<file path="src/rtl/dram_cmd_scheduler_if.sv">
// Request-queue head and DRAM command trace bundle for dram_cmd_scheduler.
// master = request side (queue / trace sink), slave = scheduler.
interface dram_cmd_scheduler_if #(
    parameter int unsigned ADDR_W = 33
);
    logic              req_valid;
    logic [1:0]        req_op;
    logic [ADDR_W-1:0] req_addr;
    logic              req_ready;
    logic              cmd_valid;
    logic [2:0]        cmd;
    logic [1:0]        cmd_bg;
    logic [1:0]        cmd_bank;
    logic [14:0]       cmd_row;
    logic [10:0]       cmd_col;
    logic              busy;

    modport master (
        output req_valid, req_op, req_addr,
        input  req_ready, cmd_valid, cmd, cmd_bg, cmd_bank, cmd_row, cmd_col, busy
    );

    modport slave (
        input  req_valid, req_op, req_addr,
        output req_ready, cmd_valid, cmd, cmd_bg, cmd_bank, cmd_row, cmd_col, busy
    );
endinterface

</file>
<file path="src/rtl/dram_cmd_scheduler.sv">
// Open-page DDR4 command scheduler: turns the queue-head request into PRE/ACT/RD/WR under tRCD/tRP/tRAS/tCCD.
// Optional `define CLOSED_PAGE_EN: auto-precharge the bank after every column command.
module dram_cmd_scheduler #(
    parameter int unsigned T_RCD   = 24,
    parameter int unsigned T_RP    = 24,
    parameter int unsigned T_RAS   = 52,
    parameter int unsigned T_BURST = 4,
    parameter int unsigned ADDR_W  = 33
) (
    input  logic                 clk,
    input  logic                 rst,
    dram_cmd_scheduler_if.slave  bus
);
    localparam int unsigned NUM_BANKS = 16;
    localparam int unsigned ROW_W     = 15;
    localparam int unsigned COL_W     = 11;
    localparam int unsigned T_MAX_A   = (T_RCD > T_RP) ? T_RCD : T_RP;
    localparam int unsigned T_MAX_B   = (T_RAS > T_BURST) ? T_RAS : T_BURST;
    localparam int unsigned T_MAX     = (T_MAX_A > T_MAX_B) ? T_MAX_A : T_MAX_B;
    localparam int unsigned CNT_W     = $clog2(T_MAX + 1);

    localparam logic [2:0] CMD_NOP = 3'd0;
    localparam logic [2:0] CMD_ACT = 3'd1;
    localparam logic [2:0] CMD_RD  = 3'd2;
    localparam logic [2:0] CMD_WR  = 3'd3;
    localparam logic [2:0] CMD_PRE = 3'd4;

`ifdef CLOSED_PAGE_EN
    typedef enum logic [2:0] {S_IDLE, S_PRE, S_ACT, S_COL, S_AUTO_PRE} state_e;
`else
    typedef enum logic [2:0] {S_IDLE, S_PRE, S_ACT, S_COL} state_e;
`endif

    state_e state_q, state_nxt;

    logic             op_wr_q;
    logic [ROW_W-1:0] row_q;
    logic [COL_W-1:0] col_q;
    logic [1:0]       bg_q;
    logic [1:0]       bank_q;
    logic [3:0]       cur_idx;

    logic [NUM_BANKS-1:0] open_q;
    logic [ROW_W-1:0]     open_row_q [NUM_BANKS];
    logic [CNT_W-1:0]     ras_cnt_q  [NUM_BANKS];
    logic [CNT_W-1:0]     wait_cnt_q;
    logic [CNT_W-1:0]     ccd_cnt_q;

    logic             req_ready_q, cmd_valid_q, busy_q;
    logic [2:0]       cmd_q;
    logic [1:0]       cmd_bg_q, cmd_bank_q;
    logic [ROW_W-1:0] cmd_row_q;
    logic [COL_W-1:0] cmd_col_q;

    logic [2:0] issue;
    logic       pop;
    logic       latch;

    // Address decode of the queue head: bank index is {bg, bank}
    logic [3:0]       dec_idx;
    logic [ROW_W-1:0] dec_row;
    logic [COL_W-1:0] dec_col;
    logic             unused_addr_bits;

    assign dec_idx          = {bus.req_addr[7:6], bus.req_addr[9:8]};
    assign dec_row          = ROW_W'(bus.req_addr[ADDR_W-1:18]);
    assign dec_col          = {bus.req_addr[17:10], bus.req_addr[5:3]};
    assign unused_addr_bits = &{1'b0, bus.req_addr[2:0]};
    assign cur_idx          = {bg_q, bank_q};

    function automatic logic [CNT_W-1:0] dec_sat(input logic [CNT_W-1:0] v);
        return (v == '0) ? '0 : v - CNT_W'(1);
    endfunction

    always_ff @(posedge clk) begin
        if (rst) state_q <= S_IDLE;
        else     state_q <= state_nxt;
    end

    // Next state and the single command (if any) issued this cycle
    always_comb begin
        state_nxt = state_q;
        issue     = CMD_NOP;
        pop       = 1'b0;
        latch     = 1'b0;
        case (state_q)
            S_IDLE: begin
                if (bus.req_valid) begin
                    latch = 1'b1;
                    if (!open_q[dec_idx])                       state_nxt = S_ACT;
                    else if (open_row_q[dec_idx] == dec_row)    state_nxt = S_COL;
                    else                                        state_nxt = S_PRE;
                end
            end
            S_PRE: begin
                if (bus.req_valid && wait_cnt_q == '0 && ras_cnt_q[cur_idx] == '0) begin
                    issue     = CMD_PRE;
                    state_nxt = S_ACT;
                end
            end
            S_ACT: begin
                if (bus.req_valid && wait_cnt_q == '0) begin
                    issue     = CMD_ACT;
                    state_nxt = S_COL;
                end
            end
            S_COL: begin
                if (bus.req_valid && wait_cnt_q == '0 && ccd_cnt_q == '0) begin
                    issue = op_wr_q ? CMD_WR : CMD_RD;
                    pop   = 1'b1;
`ifdef CLOSED_PAGE_EN
                    state_nxt = S_AUTO_PRE;
`else
                    state_nxt = S_IDLE;
`endif
                end
            end
`ifdef CLOSED_PAGE_EN
            // Request already popped, so this does not wait on req_valid
            S_AUTO_PRE: begin
                if (ras_cnt_q[cur_idx] == '0 && ccd_cnt_q == '0) begin
                    issue     = CMD_PRE;
                    state_nxt = S_IDLE;
                end
            end
`endif
            default: state_nxt = S_IDLE;
        endcase
    end

    always_ff @(posedge clk) begin
        if (rst) begin
            op_wr_q <= 1'b0;
            row_q   <= '0;
            col_q   <= '0;
            bg_q    <= '0;
            bank_q  <= '0;
        end else if (latch) begin
            op_wr_q <= (bus.req_op == 2'd1);
            row_q   <= dec_row;
            col_q   <= dec_col;
            bg_q    <= bus.req_addr[7:6];
            bank_q  <= bus.req_addr[9:8];
        end
    end

    // Timing counters and per-bank open-row state
    always_ff @(posedge clk) begin
        if (rst) begin
            wait_cnt_q <= '0;
            ccd_cnt_q  <= '0;
            open_q     <= '0;
            for (int unsigned i = 0; i < NUM_BANKS; i++) begin
                open_row_q[i] <= '0;
                ras_cnt_q[i]  <= '0;
            end
        end else begin
            if (issue == CMD_ACT)      wait_cnt_q <= CNT_W'(T_RCD - 1);
            else if (issue == CMD_PRE) wait_cnt_q <= CNT_W'(T_RP - 1);
            else                       wait_cnt_q <= dec_sat(wait_cnt_q);

            if (issue == CMD_RD || issue == CMD_WR) ccd_cnt_q <= CNT_W'(T_BURST - 1);
            else                                    ccd_cnt_q <= dec_sat(ccd_cnt_q);

            for (int unsigned i = 0; i < NUM_BANKS; i++) begin
                if (issue == CMD_ACT && cur_idx == 4'(i)) begin
                    ras_cnt_q[i]  <= CNT_W'(T_RAS - 1);
                    open_q[i]     <= 1'b1;
                    open_row_q[i] <= row_q;
                end else begin
                    ras_cnt_q[i] <= dec_sat(ras_cnt_q[i]);
                    if (issue == CMD_PRE && cur_idx == 4'(i)) open_q[i] <= 1'b0;
                end
            end
        end
    end

    always_ff @(posedge clk) begin
        if (rst) begin
            req_ready_q <= 1'b0;
            cmd_valid_q <= 1'b0;
            cmd_q       <= CMD_NOP;
            cmd_bg_q    <= '0;
            cmd_bank_q  <= '0;
            cmd_row_q   <= '0;
            cmd_col_q   <= '0;
            busy_q      <= 1'b0;
        end else begin
            req_ready_q <= pop;
            cmd_valid_q <= (issue != CMD_NOP);
            cmd_q       <= issue;
            cmd_bg_q    <= (issue != CMD_NOP) ? bg_q : 2'd0;
            cmd_bank_q  <= (issue != CMD_NOP) ? bank_q : 2'd0;
            cmd_row_q   <= (issue == CMD_ACT) ? row_q : '0;
            cmd_col_q   <= (issue == CMD_RD || issue == CMD_WR) ? col_q : '0;
            busy_q      <= (state_nxt != S_IDLE);
        end
    end

    assign bus.req_ready = req_ready_q;
    assign bus.cmd_valid = cmd_valid_q;
    assign bus.cmd       = cmd_q;
    assign bus.cmd_bg    = cmd_bg_q;
    assign bus.cmd_bank  = cmd_bank_q;
    assign bus.cmd_row   = cmd_row_q;
    assign bus.cmd_col   = cmd_col_q;
    assign bus.busy      = busy_q;
endmodule

</file>
<file path="src/flat_wrapper.sv">
// flat-port wrapper written by rule: the top's interface ports become plain ports
module dram_cmd_scheduler_flat 
#(
    parameter int unsigned T_RCD   = 24,
    parameter int unsigned T_RP    = 24,
    parameter int unsigned T_RAS   = 52,
    parameter int unsigned T_BURST = 4,
    parameter int unsigned ADDR_W  = 33
)
  (clk, rst, bus_req_valid, bus_req_op, bus_req_addr, bus_req_ready, bus_cmd_valid, bus_cmd, bus_cmd_bg, bus_cmd_bank, bus_cmd_row, bus_cmd_col, bus_busy);
  dram_cmd_scheduler_if #(.ADDR_W(ADDR_W)) bus_i ();
  input  logic clk;
  input  logic rst;
  input wire logic [$bits(bus_i.req_valid)-1:0] bus_req_valid;
  input wire logic [$bits(bus_i.req_op)-1:0] bus_req_op;
  input wire logic [$bits(bus_i.req_addr)-1:0] bus_req_addr;
  output wire logic [$bits(bus_i.req_ready)-1:0] bus_req_ready;
  output wire logic [$bits(bus_i.cmd_valid)-1:0] bus_cmd_valid;
  output wire logic [$bits(bus_i.cmd)-1:0] bus_cmd;
  output wire logic [$bits(bus_i.cmd_bg)-1:0] bus_cmd_bg;
  output wire logic [$bits(bus_i.cmd_bank)-1:0] bus_cmd_bank;
  output wire logic [$bits(bus_i.cmd_row)-1:0] bus_cmd_row;
  output wire logic [$bits(bus_i.cmd_col)-1:0] bus_cmd_col;
  output wire logic [$bits(bus_i.busy)-1:0] bus_busy;
  assign bus_i.req_valid = bus_req_valid;
  assign bus_i.req_op = bus_req_op;
  assign bus_i.req_addr = bus_req_addr;
  assign bus_req_ready = bus_i.req_ready;
  assign bus_cmd_valid = bus_i.cmd_valid;
  assign bus_cmd = bus_i.cmd;
  assign bus_cmd_bg = bus_i.cmd_bg;
  assign bus_cmd_bank = bus_i.cmd_bank;
  assign bus_cmd_row = bus_i.cmd_row;
  assign bus_cmd_col = bus_i.cmd_col;
  assign bus_busy = bus_i.busy;
  dram_cmd_scheduler #(.T_RCD(T_RCD), .T_RP(T_RP), .T_RAS(T_RAS), .T_BURST(T_BURST), .ADDR_W(ADDR_W)) u_core (.clk(clk), .rst(rst), .bus(bus_i));
endmodule
</file>
<file path="config.mk">
export PLATFORM = ihp-sg13g2
export DESIGN_NAME = dram_cmd_scheduler_flat
export DESIGN_NICKNAME = d
export VERILOG_FILES = /design/src/rtl/dram_cmd_scheduler_if.sv /design/src/rtl/dram_cmd_scheduler.sv /design/src/flat_wrapper.sv
export SDC_FILE = /design/constraint.sdc
export NUM_CORES = 1
export LEC_CHECK = 0
export BUFFER_PORTS_ARGS = -buffer_cell sg13g2_buf_2
export CAP_MARGIN = 20
export CORE_MARGIN = 22
export CORE_UTILIZATION = 54
export CTS_CLUSTER_SIZE = 7
export DETAILED_ROUTE_END_ITERATION = 16
export PLACE_DENSITY = 0.85
export SKIP_LAST_GASP = 1
export SLEW_MARGIN = 15
export SYNTH_ARGS = -nofsm -noshare
export SYNTH_HDL_FRONTEND = slang
export SYNTH_SLANG_ARGS = --single-unit
export TNS_END_PERCENT = 30
</file>
<file path="constraint.sdc">
create_clock -name clk -period 5.3 [get_ports clk]
set_input_delay 0.265 -clock clk [delete_from_list [all_inputs] [get_ports clk]]
set_output_delay 0.265 -clock clk [all_outputs]
set_load 0.005 [all_outputs]
</file>
==> impl_metrics.prom, run 1 <==
# TYPE chip_impl_metric gauge
chip_impl_metric{name="finalCritPeriodShare",unit="%"} 47.5
chip_impl_metric{name="h-tree-depth",unit=""} 4
chip_impl_info{name="top_metal_layer_carrying_routed_signals",value="Metal5"} 1
chip_impl_metric{name="firstDrtPassIters",unit=""} 5
chip_impl_metric{name="synth.top_cell.area_share",unit="%"} 55.5
chip_impl_metric{name="synth_xor_area_share",unit="%"} 2.11
chip_impl_info{name="post-synth-top-area-cell",value="dfrbpq_1"} 1
chip_impl_metric{name="power.density",unit="nW/um^2"} 208
chip_impl_metric{name="grt_max_degree",unit=""} 17
chip_impl_metric{name="postRouteAntennaNets",unit=""} 0
chip_impl_metric{name="hold_buffers",unit=""} 1
chip_impl_metric{name="timing.clock.skew",unit="ps"} 6.79
chip_impl_metric{name="max_freq",unit="MHz"} 397
chip_impl_info{name="worstPathCellList",value="or4_1 -> or4_1 -> nor3_2 -> buf_1 -> nand4_1 -> nor2b_1 -> buf_1 -> buf_1 -> nand2_1 -> o21ai_1"} 1
chip_impl_metric{name="numClockSinks",unit=""} 437
chip_impl_metric{name="vias",unit=""} 16304
chip_impl_metric{name="multiplexer_share_of_the_synthesized_area",unit="%"} 7.61
chip_impl_info{name="status",value="complete, but fails checks"} 1
chip_impl_info{name="violated_checks",value="max-fanout violations"} 1
chip_impl_metric{name="power.sequential.fraction",unit="%"} 53.6
chip_impl_info{name="tritoncts",value="built"} 1
chip_impl_metric{name="crit_buf_inv",unit=""} 3
chip_impl_metric{name="clock_tree.buffer_depth",unit=""} 3
chip_impl_metric{name="crit_required",unit="ps"} 5570
chip_impl_metric{name="p_int",unit="mW"} 7.47
chip_impl_metric{name="fin_total_pwr",unit="mW"} 9.29
chip_impl_info{name="critPathCaptureType",value="register"} 1
chip_impl_metric{name="cts-buffers-inserted",unit=""} 80
chip_impl_info{name="crit_top_cell",value="buf_1"} 1
chip_impl_metric{name="route.metal3.wl",unit="microns"} 30400
chip_impl_info{name="timing.critical_path.slowest_stage_cell",value="nand4_1"} 1
chip_impl_metric{name="wl_metal2",unit="microns"} 40000
chip_impl_metric{name="switching_share_of_power",unit="%"} 19.5
chip_impl_info{name="timing.hold.worst.class",value="in -> reg"} 1
chip_impl_metric{name="viasPerCell",unit=""} 6.26
chip_impl_metric{name="post_layout_inst_area",unit="sq um"} 44700
chip_impl_metric{name="drv_cap",unit=""} 0
chip_impl_metric{name="initial_core_utilization",unit="%"} 54.6
chip_impl_metric{name="cp_slowest_stage_delay",unit="ps"} 450
chip_impl_metric{name="layout-drive-gt1-share",unit="%"} 6.83
chip_impl_metric{name="flip_flop_and_latch_count_after_synthesis",unit=""} 437
chip_impl_metric{name="power.net_switching",unit="mW"} 1.81
chip_impl_metric{name="irDropWorstVdd",unit="uV"} 5990
chip_impl_metric{name="syn_avg_cell_area",unit="sq um"} 18.5
chip_impl_metric{name="vias_in_the_first_global_route",unit=""} 15932
chip_impl_metric{name="die_width",unit="microns"} 311
chip_impl_metric{name="post-cts-setup-buffer-count",unit=""} 0
chip_impl_metric{name="pwr-share-clk",unit="%"} 34.9
chip_impl_metric{name="core-area",unit="sq um"} 70600
chip_impl_metric{name="grt_remaining_overflow",unit=""} 0
chip_impl_metric{name="netlist_instances",unit=""} 2090
chip_impl_metric{name="detailed_place.area",unit="sq um"} 41000
chip_impl_metric{name="slew_headroom",unit="%"} 77.8
chip_impl_info{name="setup_repair_after_global_routing_missed_its_margin",value="false"} 1
chip_impl_metric{name="finalSetupViolations",unit=""} 0
chip_impl_metric{name="floorplan.rows",unit=""} 70
chip_impl_metric{name="post_synth_instance_area",unit="sq um"} 38600
chip_impl_metric{name="initialDrtViolationCount",unit=""} 1068
chip_impl_metric{name="clk_latency",unit="ps"} 400
chip_impl_metric{name="drc",unit=""} 0
chip_impl_metric{name="max_slew.worst_pin.slew",unit="ps"} 557
chip_impl_metric{name="number_of_max_fanout_violations_in_the_final_report",unit=""} 1
chip_impl_metric{name="register_area_share_after_synthesis",unit="%"} 55.5
chip_impl_metric{name="boundaryPins",unit=""} 74
chip_impl_metric{name="syn2layout_area_growth",unit="%"} 15.8
chip_impl_metric{name="n_antenna_cell",unit=""} 0
chip_impl_metric{name="post_synth_and_or_nand_nor_area_fraction",unit="%"} 15.7
chip_impl_metric{name="cts-resized-gates",unit=""} 0
chip_impl_metric{name="antenna_found_initial",unit=""} 0
chip_impl_metric{name="metal4_wirelength",unit="microns"} 4180
chip_impl_metric{name="power_frac_comb",unit="%"} 11.5
chip_impl_info{name="setup.worst_path.class",value="reg -> reg"} 1
chip_impl_metric{name="gr-usage-all-layers",unit="%"} 9.91
chip_impl_metric{name="filler_cell_count",unit=""} 3240
chip_impl_metric{name="aggregate_routed_wire_length",unit="microns"} 74700
chip_impl_metric{name="portBuffers",unit=""} 70
chip_impl_info{name="critical_path.startpoint_type",value="register"} 1
chip_impl_info{name="critical_path.top_delay_family",value="simple AND/OR/NAND/NOR gates"} 1
chip_impl_metric{name="timing.final.crit_period",unit="ps"} 2520
chip_impl_metric{name="synth.lib_cells_used.distinct",unit=""} 38
chip_impl_metric{name="final.setup.tns",unit="ps"} 0
chip_impl_info{name="synth.top_cells.by_area",value="dfrbpq_1 56%, nand2_1 7.2%, o21ai_1 6.0%"} 1
chip_impl_metric{name="place.detailed.hpwl",unit="microns"} 54800
chip_impl_info{name="mostFrequentLayoutCells",value="437 x dfrbpq_1, 437 x tiehi, 384 x nand2_1"} 1
chip_impl_metric{name="wire_per_inst",unit="microns"} 28.7
chip_impl_metric{name="first_pass_grt_wire_length",unit="microns"} 115000
chip_impl_metric{name="path_clk_slew",unit="ps"} 20
chip_impl_metric{name="floorplan_die_area",unit="sq um"} 96900
chip_impl_metric{name="path_max_fanout",unit=""} 7
chip_impl_metric{name="finalMaxSlewViolations",unit=""} 0
chip_impl_metric{name="die-height",unit="microns"} 311
chip_impl_metric{name="tapcell.inserted",unit=""} 0
chip_impl_metric{name="synth_compound_area_share",unit="%"} 11.7
chip_impl_info{name="combinational_family_with_the_most_area_after_synthesis",value="simple AND/OR/NAND/NOR gates"} 1
chip_impl_metric{name="power.static_leakage",unit="nW"} 1930
chip_impl_metric{name="place.gp.congestion",unit=""} 0.504
chip_impl_info{name="cts.root.buffer_cell",value="buf_8"} 1
chip_impl_metric{name="worst-endpoint-arrival",unit="ps"} 2790
chip_impl_metric{name="yosys_warnings",unit=""} 1
chip_impl_metric{name="layout.nets",unit=""} 2643
chip_impl_metric{name="report.final.hold_viol_count",unit=""} 0
[cell usage after synthesis, drive strengths merged]
library cell / count
nor2b: 26
a22oi: 4
nand2b: 62
xnor2: 38
a21o: 1
and2: 41
nor2: 61
o21ai: 254
nand2: 402
nand4: 10
dfrbpq: 437
nand3: 14
nand3b: 6
inv: 46
nor3: 55
tiehi: 1
or4: 17
mux4: 57
a221oi: 17
a21oi: 210
and3: 3
xor2: 18
and4: 3
buf: 240
mux2: 42
or2: 7
or3: 11
nor4: 7
[flip-flops by register name, summed over array words and instances (netlist names), 2 cells and up, named ones only]
signal	cells
u_core.bus.cmd	3
u_core.col_q	11
u_core.bus.cmd_row	15
u_core.bus.cmd_bank	2
u_core.open_q	16
u_core.bank_q	2
u_core.open_row_q	240
u_core.state_q	2
u_core.bus.cmd_bg	2
u_core.row_q	15
u_core.bus.cmd_col	11
u_core.wait_cnt_q	6
u_core.ras_cnt_q	96
u_core.ccd_cnt_q	6
u_core.bg_q	2
[kinds of logic after synthesis]
group	count (synthesis)
AOI/OAI and AO/OA	486
xor gates and xnor gates	56
buffers and inverters	286
DFF	437
muxes	99
other	1
and+or+nand+nor	725
[worst min-delay path: stages]
cell,delay [ps]
buf_2,60
nand2_1,30
a21oi_1,50
[final cells by class]
| type | count | area (sq um) | area share, % |
|---|---|---|---|
| clock buffers | 81 | 3650 | 8.18 |
| flip-flops and latches | 437 | 21400 | 47.9 |
| multi-input cells | 1366 | 14300 | 32.1 |
| clock inverters | 1 | 10.9 | 0.0244 |
| inverters | 46 | 250 | 0.561 |
| repair buffers | 237 | 1860 | 4.16 |
| tie cells | 437 | 3170 | 7.10 |
[routing by layer]
layer | vias to the layer above | GRT usage (%)
Metal5 | - | 0
Metal4 | 14 | 0.215
Metal3 | 678 | 14.6
Metal2 | 7580 | 26.0
Metal1 | 8032 | -
[path summary, 6_finish.rpt]
check | slack, ps | cells after the start | from | to
min | 50 | 3 | bus_req_addr[17] | u_core.col_q[10]
min reg2reg | 260 | 1 | u_core.col_q[6] | u_core.bus.cmd_col[6]
max | 2780 | 10 | u_core.wait_cnt_q[0] | u_core.open_row_q[3][4]
max reg2reg | 2780 | 10 | u_core.wait_cnt_q[0] | u_core.open_row_q[3][4]
[power by group through the flow]
stage | combinational, mW | clock [mW] | sequential [mW]
final | 1.07 | 3.24 | 4.97
after global routing | 1.18 | 3.37 | 4.99
after CTS | 1.05 | 3.25 | 4.97
after detailed placement | 1.03 | 0 | 5.00
after global placement | 0.983 | 0 | 4.98
after floorplan | 0.992 | 0 | 4.92
[through the flow]
step / setup WS (ps) / util, % / hold slack [ps] / std cells
after floorplan: 3590 / - / 255 / 2526
after global placement: 2520 / 58.0 / 259 / 2522
after detailed placement: 2510 / 58.0 / 260 / 2522
after CTS: 2800 / 63.3 / 0.787 / 2605
after global routing: 2620 / 63.3 / 0.419 / 2605
final: 2780 / 63.3 / 45.5 / 2605
Note: power is estimated with default switching activity, not from simulation.
==> run 2, diff against run 1 <==
- PLACE_DENSITY: 0.85 -> 0.88
- clock period: 5.3 -> 2.3 ns (I/O delays scaled with it)
==> impl_metrics.prom, run 2 (synthesis results as in run 1) <==
# TYPE chip_impl_metric gauge
chip_impl_metric{name="ff_latch_area",unit="sq um"} 21400
chip_impl_metric{name="gr-usage-all-layers",unit="%"} 11.0
chip_impl_metric{name="setup.reg_to_reg.worst_slack",unit="ps"} 130
chip_impl_metric{name="power.net_switching",unit="mW"} 4.36
chip_impl_metric{name="switching_share_of_power",unit="%"} 20.2
chip_impl_metric{name="area_of_the_multi_input_gates",unit="sq um"} 14300
chip_impl_metric{name="wl_metal2",unit="microns"} 43600
chip_impl_info{name="hold_path_startpoint",value="rst"} 1
chip_impl_metric{name="power.sequential.fraction",unit="%"} 53.1
chip_impl_metric{name="max_freq",unit="MHz"} 462
chip_impl_metric{name="report.final.hold_viol_count",unit=""} 0
chip_impl_metric{name="timing.clock.skew",unit="ps"} 6.55
chip_impl_metric{name="clk_latency",unit="ps"} 400
chip_impl_metric{name="die_width",unit="microns"} 311
chip_impl_metric{name="h-tree-depth",unit=""} 4
chip_impl_metric{name="fin_total_pwr",unit="mW"} 21.6
chip_impl_metric{name="worst-endpoint-arrival",unit="ps"} 2440
chip_impl_metric{name="drc",unit=""} 0
chip_impl_metric{name="number_of_max_fanout_violations_in_the_final_report",unit=""} 1
chip_impl_metric{name="aggregate_routed_wire_length",unit="microns"} 82900
chip_impl_info{name="cts.root.buffer_cell",value="buf_8"} 1
chip_impl_metric{name="floorplan_die_area",unit="sq um"} 96900
chip_impl_info{name="end_of_the_worst_hold_path",value="u_core.open_q[5]"} 1
chip_impl_metric{name="first_pass_grt_wire_length",unit="microns"} 125000
chip_impl_metric{name="firstDrtPassIters",unit=""} 5
chip_impl_metric{name="p_int",unit="mW"} 17.3
chip_impl_metric{name="tapcell.inserted",unit=""} 0
chip_impl_metric{name="cts-buffers-inserted",unit=""} 80
chip_impl_metric{name="drv_cap",unit=""} 0
chip_impl_metric{name="crit_required",unit="ps"} 2570
chip_impl_metric{name="irDropWorstVdd",unit="uV"} 8120
chip_impl_metric{name="grt_max_degree",unit=""} 17
chip_impl_metric{name="largest_reg_flops",unit=""} 240
chip_impl_metric{name="vias",unit=""} 17317
chip_impl_metric{name="initial_core_utilization",unit="%"} 54.6
chip_impl_metric{name="boundaryPins",unit=""} 74
chip_impl_metric{name="vias_in_the_first_global_route",unit=""} 16651
chip_impl_metric{name="slew_headroom",unit="%"} 76.3
chip_impl_info{name="timing.hold.worst.class",value="in -> reg"} 1
chip_impl_info{name="largest-register",value="u_core.open_row_q"} 1
chip_impl_metric{name="finalMaxSlewViolations",unit=""} 0
chip_impl_metric{name="power.static_leakage",unit="nW"} 1930
chip_impl_metric{name="grt_remaining_overflow",unit=""} 0
chip_impl_metric{name="n_antenna_cell",unit=""} 0
chip_impl_metric{name="postRouteAntennaNets",unit=""} 0
chip_impl_metric{name="hold_depth",unit=""} 3
chip_impl_info{name="r2r-end",value="u_core.ras_cnt_q[14][2]"} 1
chip_impl_info{name="status",value="complete, but fails checks"} 1
chip_impl_metric{name="place.detailed.hpwl",unit="microns"} 56200
chip_impl_info{name="setup_repair_after_global_routing_missed_its_margin",value="false"} 1
chip_impl_metric{name="path_clk_slew",unit="ps"} 20
chip_impl_metric{name="path_max_fanout",unit=""} 8
chip_impl_metric{name="detailed_place.area",unit="sq um"} 41400
chip_impl_metric{name="viasPerCell",unit=""} 6.50
chip_impl_metric{name="timing.hold.ws",unit="ps"} 94.1
chip_impl_info{name="critical_path.startpoint_type",value="register"} 1
chip_impl_metric{name="finalCritPeriodShare",unit="%"} 94.2
chip_impl_metric{name="timing.reg2reg.worst_path_depth",unit=""} 11
chip_impl_metric{name="post-cts-setup-buffer-count",unit=""} 0
chip_impl_info{name="timing.rr.start",value="u_core.wait_cnt_q[0]"} 1
chip_impl_metric{name="power.density",unit="nW/um^2"} 475
chip_impl_metric{name="syn2layout_area_growth",unit="%"} 18.1
chip_impl_info{name="critPathCaptureType",value="register"} 1
chip_impl_metric{name="post_layout_inst_area",unit="sq um"} 45600
chip_impl_info{name="setup.worst_path.class",value="reg -> reg"} 1
chip_impl_metric{name="layout.nets",unit=""} 2702
chip_impl_metric{name="clock_tree.buffer_depth",unit=""} 3
chip_impl_metric{name="timing.final.crit_period",unit="ps"} 2170
chip_impl_metric{name="cts-resized-gates",unit=""} 0
chip_impl_info{name="tritoncts",value="built"} 1
chip_impl_info{name="reg.largest.list",value="u_core.open_row_q x240, u_core.ras_cnt_q x96, u_core.open_q x16"} 1
chip_impl_metric{name="power_frac_comb",unit="%"} 12.1
chip_impl_metric{name="numClockSinks",unit=""} 437
chip_impl_info{name="violated_checks",value="max-fanout violations"} 1
chip_impl_metric{name="metal4_wirelength",unit="microns"} 6850
chip_impl_metric{name="max_slew.worst_pin.slew",unit="ps"} 595
chip_impl_metric{name="floorplan.rows",unit=""} 70
chip_impl_metric{name="layout-drive-gt1-share",unit="%"} 8.33
chip_impl_metric{name="die-height",unit="microns"} 311
chip_impl_metric{name="route.metal3.wl",unit="microns"} 32300
chip_impl_metric{name="finalSetupViolations",unit=""} 0
chip_impl_metric{name="final.setup.tns",unit="ps"} 0
chip_impl_info{name="top_metal_layer_carrying_routed_signals",value="Metal5"} 1
chip_impl_metric{name="core-area",unit="sq um"} 70600
chip_impl_metric{name="initialDrtViolationCount",unit=""} 1478
chip_impl_info{name="mostFrequentLayoutCells",value="437 x dfrbpq_1, 437 x tiehi, 384 x nand2_1"} 1
chip_impl_metric{name="portBuffers",unit=""} 70
chip_impl_metric{name="filler_cell_count",unit=""} 3006
chip_impl_metric{name="wire_per_inst",unit="microns"} 31.1
chip_impl_metric{name="postLayoutCoreUtil",unit="%"} 64.5
chip_impl_metric{name="antenna_found_initial",unit=""} 0
chip_impl_metric{name="pwr-share-clk",unit="%"} 34.8
chip_impl_metric{name="place.gp.congestion",unit=""} 0.522
## run 2: changes by cell type in the layout (fill, tap and decap cells not counted)
| cell | change |
|---|---|
| buf_4 | +11 |
| buf_2 | +27 |
| buf_1 | -12 |
| buf_8 | +6 |
| dlygate4sd3_1 | +27 |
## run 2: metal layers
| layer | up-vias | global-route usage [%] |
|---|---|---|
| Metal1 | 8163 | - |
| Metal5 | - | 0 |
| Metal4 | 26 | 1.24 |
| Metal3 | 987 | 15.3 |
| Metal2 | 8141 | 28.9 |
## run 2: worst max-delay path by stage
| stage | from | to | slack [ps] | depth (start not counted) |
|---|---|---|---|---|
| 3_3_place_gp | bus_req_addr[6] | u_core.state_q[1] | 290 | 9 |
| 3_5_place_dp | u_core.wait_cnt_q[0] | u_core.open_q[5] | 240 | 9 |
| 6_report | u_core.wait_cnt_q[0] | u_core.ras_cnt_q[14][2] | 130 | 11 |
| 4_1_cts | u_core.wait_cnt_q[0] | u_core.ras_cnt_q[14][2] | 200 | 11 |
| 5_1_grt | u_core.wait_cnt_q[0] | u_core.open_row_q[0][9] | 9 | 11 |
| 2_1_floorplan | u_core.wait_cnt_q[0] | u_core.open_row_q[15][10] | 640 | 14 |
## run 2: worst max-delay path: stages (launching register included)
cell and delay, ps:
dfrbpq_1 210, or4_1 300, or4_1 260, nor3_2 160
buf_4 170, buf_2 120, buf_1 120, nand4_1 160
nor2b_1 150, buf_1 200, nand2_1 130, nor2_1 70
## run 2: final cells by class
class                      count  area share [%]
clock buffer                  81            8.02
clock inverter                 1          0.0239
inverter                      46           0.549
multi-input combinational   1366            31.4
sequential                   437            47.0
tie                          437            6.96
timing repair buffer         296            6.05
## run 2: power groups by stage
stage | registers [mW] | clock network [mW] | logic [mW]
after floorplan | 11.3 | 0 | 2.29
after global placement | 11.5 | 0 | 2.28
after detailed placement | 11.5 | 0 | 2.40
after CTS | 11.5 | 7.49 | 2.53
after global routing | 11.5 | 7.79 | 2.84
final | 11.5 | 7.53 | 2.61
## run 2: metrics by stage
stage / setup WS, ps / cells
finish: 134 / 2664
detailed placement: 245 / 2554
global placement: 287 / 2554
global route: 9.09 / 2664
CTS: 196 / 2664
floorplan: 637 / 2526
## run 2: what timing repair did
| item | in CTS | in global routing |
|---|---|---|
| endpoints found under the hold margin | 27 | 0 |
| hold buffers | 28 | 0 |
| setup endpoints to repair | 0 | 0 |
==> run 3, diff against run 2 <==
==> constraint.sdc (replaced) <==
create_clock -name clk -period 2.3 [get_ports clk]
set_input_delay 0.46 -clock clk [delete_from_list [all_inputs] [get_ports clk]]
set_output_delay 0.46 -clock clk [all_outputs]
set_load 0.005 [all_outputs]
==> impl_metrics.prom, run 3 (synthesis results as in run 1) <==
# TYPE chip_impl_metric gauge
chip_impl_metric{name="clock_tree.buffer_depth",unit=""} 3
chip_impl_info{name="tritoncts",value="built"} 1
chip_impl_metric{name="boundaryPins",unit=""} 74
chip_impl_info{name="critical_path.startpoint_type",value="register"} 1
chip_impl_info{name="timing.hold.worst.class",value="in -> reg"} 1
chip_impl_metric{name="vias",unit=""} 17610
chip_impl_info{name="timing.critical_path.slowest_stage_cell",value="nor2_1"} 1
chip_impl_metric{name="timing.final.crit_period",unit="ps"} 2180
chip_impl_info{name="status",value="complete, but fails checks"} 1
chip_impl_info{name="worstPathCellList",value="or4_1 -> or4_1 -> nor3_2 -> buf_2 -> nand2b_2 -> nor2_1 -> buf_1 -> nand2_1 -> a21oi_1"} 1
chip_impl_metric{name="cp_slowest_stage_delay",unit="ps"} 320
chip_impl_info{name="setup.worst_path.class",value="reg -> reg"} 1
chip_impl_metric{name="syn2layout_area_growth",unit="%"} 17.5
chip_impl_metric{name="viasPerCell",unit=""} 6.67
chip_impl_metric{name="clk_latency",unit="ps"} 400
chip_impl_metric{name="n_antenna_cell",unit=""} 0
chip_impl_metric{name="place.gp.congestion",unit=""} 0.518
chip_impl_metric{name="numClockSinks",unit=""} 437
chip_impl_metric{name="postLayoutCoreUtil",unit="%"} 64.2
chip_impl_metric{name="h-tree-depth",unit=""} 4
chip_impl_metric{name="aggregate_routed_wire_length",unit="microns"} 85200
chip_impl_metric{name="path_max_fanout",unit=""} 8
chip_impl_metric{name="grt_max_degree",unit=""} 17
chip_impl_metric{name="first_pass_grt_wire_length",unit="microns"} 129000
chip_impl_metric{name="post-cts-setup-buffer-count",unit=""} 0
chip_impl_metric{name="cts-buffers-inserted",unit=""} 80
chip_impl_metric{name="layout.nets",unit=""} 2677
chip_impl_metric{name="floorplan.rows",unit=""} 70
chip_impl_metric{name="firstDrtPassIters",unit=""} 5
chip_impl_info{name="setup_repair_after_global_routing_missed_its_margin",value="false"} 1
chip_impl_info{name="mostFrequentLayoutCells",value="437 x dfrbpq_1, 437 x tiehi, 384 x nand2_1"} 1
chip_impl_info{name="crit_top_cell",value="or4_1"} 1
chip_impl_metric{name="die-height",unit="microns"} 311
chip_impl_metric{name="cts-resized-gates",unit=""} 0
chip_impl_metric{name="gr-usage-all-layers",unit="%"} 11.3
chip_impl_metric{name="portBuffers",unit=""} 70
chip_impl_metric{name="number_of_max_fanout_violations_in_the_final_report",unit=""} 1
chip_impl_metric{name="postRouteAntennaNets",unit=""} 0
chip_impl_info{name="largest-register",value="u_core.open_row_q"} 1
chip_impl_metric{name="finalMaxSlewViolations",unit=""} 0
chip_impl_metric{name="initial_core_utilization",unit="%"} 54.6
chip_impl_metric{name="place.detailed.hpwl",unit="microns"} 58200
chip_impl_info{name="violated_checks",value="max-fanout violations"} 1
chip_impl_info{name="reg.largest.list",value="u_core.open_row_q x240, u_core.ras_cnt_q x96, u_core.open_q x16"} 1
chip_impl_metric{name="max_slew.worst_pin.slew",unit="ps"} 530
chip_impl_metric{name="final.setup.tns",unit="ps"} 0
chip_impl_metric{name="path_clk_slew",unit="ps"} 20
chip_impl_metric{name="antenna_found_initial",unit=""} 0
chip_impl_metric{name="hold_buffers",unit=""} 0
chip_impl_metric{name="tapcell.inserted",unit=""} 0
chip_impl_metric{name="wire_per_inst",unit="microns"} 32.3
chip_impl_metric{name="drc",unit=""} 0
chip_impl_metric{name="layout-drive-gt1-share",unit="%"} 8.83
chip_impl_metric{name="core-area",unit="sq um"} 70600
chip_impl_metric{name="grt_remaining_overflow",unit=""} 0
chip_impl_metric{name="vias_in_the_first_global_route",unit=""} 16905
chip_impl_metric{name="post_layout_inst_area",unit="sq um"} 45300
chip_impl_info{name="critical_path.top_delay_family",value="simple AND/OR/NAND/NOR gates"} 1
chip_impl_metric{name="finalCritPeriodShare",unit="%"} 94.9
chip_impl_metric{name="irDropWorstVdd",unit="uV"} 9130
chip_impl_metric{name="power.density",unit="nW/um^2"} 476
chip_impl_metric{name="finalSetupViolations",unit=""} 0
chip_impl_info{name="critPathCaptureType",value="register"} 1
chip_impl_metric{name="report.final.hold_viol_count",unit=""} 0
chip_impl_metric{name="timing.clock.skew",unit="ps"} 6.09
chip_impl_metric{name="detailed_place.area",unit="sq um"} 41700
chip_impl_metric{name="largest_reg_flops",unit=""} 240
chip_impl_metric{name="crit_required",unit="ps"} 2550
chip_impl_info{name="cts.root.buffer_cell",value="buf_8"} 1
chip_impl_metric{name="slew_headroom",unit="%"} 78.9
chip_impl_metric{name="power.static_leakage",unit="nW"} 1930
chip_impl_metric{name="initialDrtViolationCount",unit=""} 1699
chip_impl_metric{name="crit_buf_inv",unit=""} 2
chip_impl_metric{name="drv_cap",unit=""} 0
chip_impl_metric{name="max_freq",unit="MHz"} 458
chip_impl_metric{name="die_width",unit="microns"} 311
chip_impl_metric{name="worst-endpoint-arrival",unit="ps"} 2430
chip_impl_metric{name="floorplan_die_area",unit="sq um"} 96900
[run 3: cell count changes in the layout (fill, tap and decap cells not counted)]
cell	change
buf_2	-3
buf_16	+1
buf_4	+6
dlygate4sd3_1	-28
buf_1	-8
buf_8	+7
[run 3: tightest hold or removal path: stages]
cell,delay (ps)
buf_2,60
nand2_1,30
a21oi_1,50
[run 3: path summary, 6_finish.rpt]
check | cells after the start | slack, ps | startpoint | to
max | 9 | 120 | u_core.wait_cnt_q[0] | u_core.open_row_q[11][10]
min reg2reg | 1 | 270 | u_core.col_q[1] | u_core.bus.cmd_col[1]
max reg2reg | 9 | 120 | u_core.wait_cnt_q[0] | u_core.open_row_q[11][10]
min | 3 | 240 | bus_req_addr[12] | u_core.col_q[5]
[run 3: area by class of cell]
type / instances / area, sq um
fillers: 3022 / 25300
inverters: 46 / 250
multi-input cells: 1366 / 14300
clock buffers: 81 / 3650
flip-flops and latches: 437 / 21400
repair buffers: 271 / 2510
clock inverters: 1 / 10.9
tie cells: 437 / 3170
[run 3: power breakdown]
group | total [mW] | switching [mW] | internal [mW]
Sequential | 11.5 | 0.354 | 11.1
Clock | 7.49 | 2.41 | 5.08
Combinational | 2.59 | 1.54 | 1.05
Total | 21.6 | 4.31 | 17.3
[run 3: metrics by stage]
step	power [mW]	setup slack [ps]	hold slack, ps	cells
after floorplan	13.6	398	255	2526
after global placement	13.8	104	259	2557
after detailed placement	14.0	16.6	263	2557
after CTS	21.5	143	184	2639
after global routing	22.1	6.69	186	2639
final	21.6	117	236	2639
[run 3: per-layer routing]
metal | part of all wire [%] | GRT usage [%] | wire (microns)
Metal2 | 50 | 29.5 | 42800
Metal3 | 40 | 16.1 | 34000
Metal4 | 9.7 | 1.25 | 8290
Metal5 | 0.14 | 0 | 118
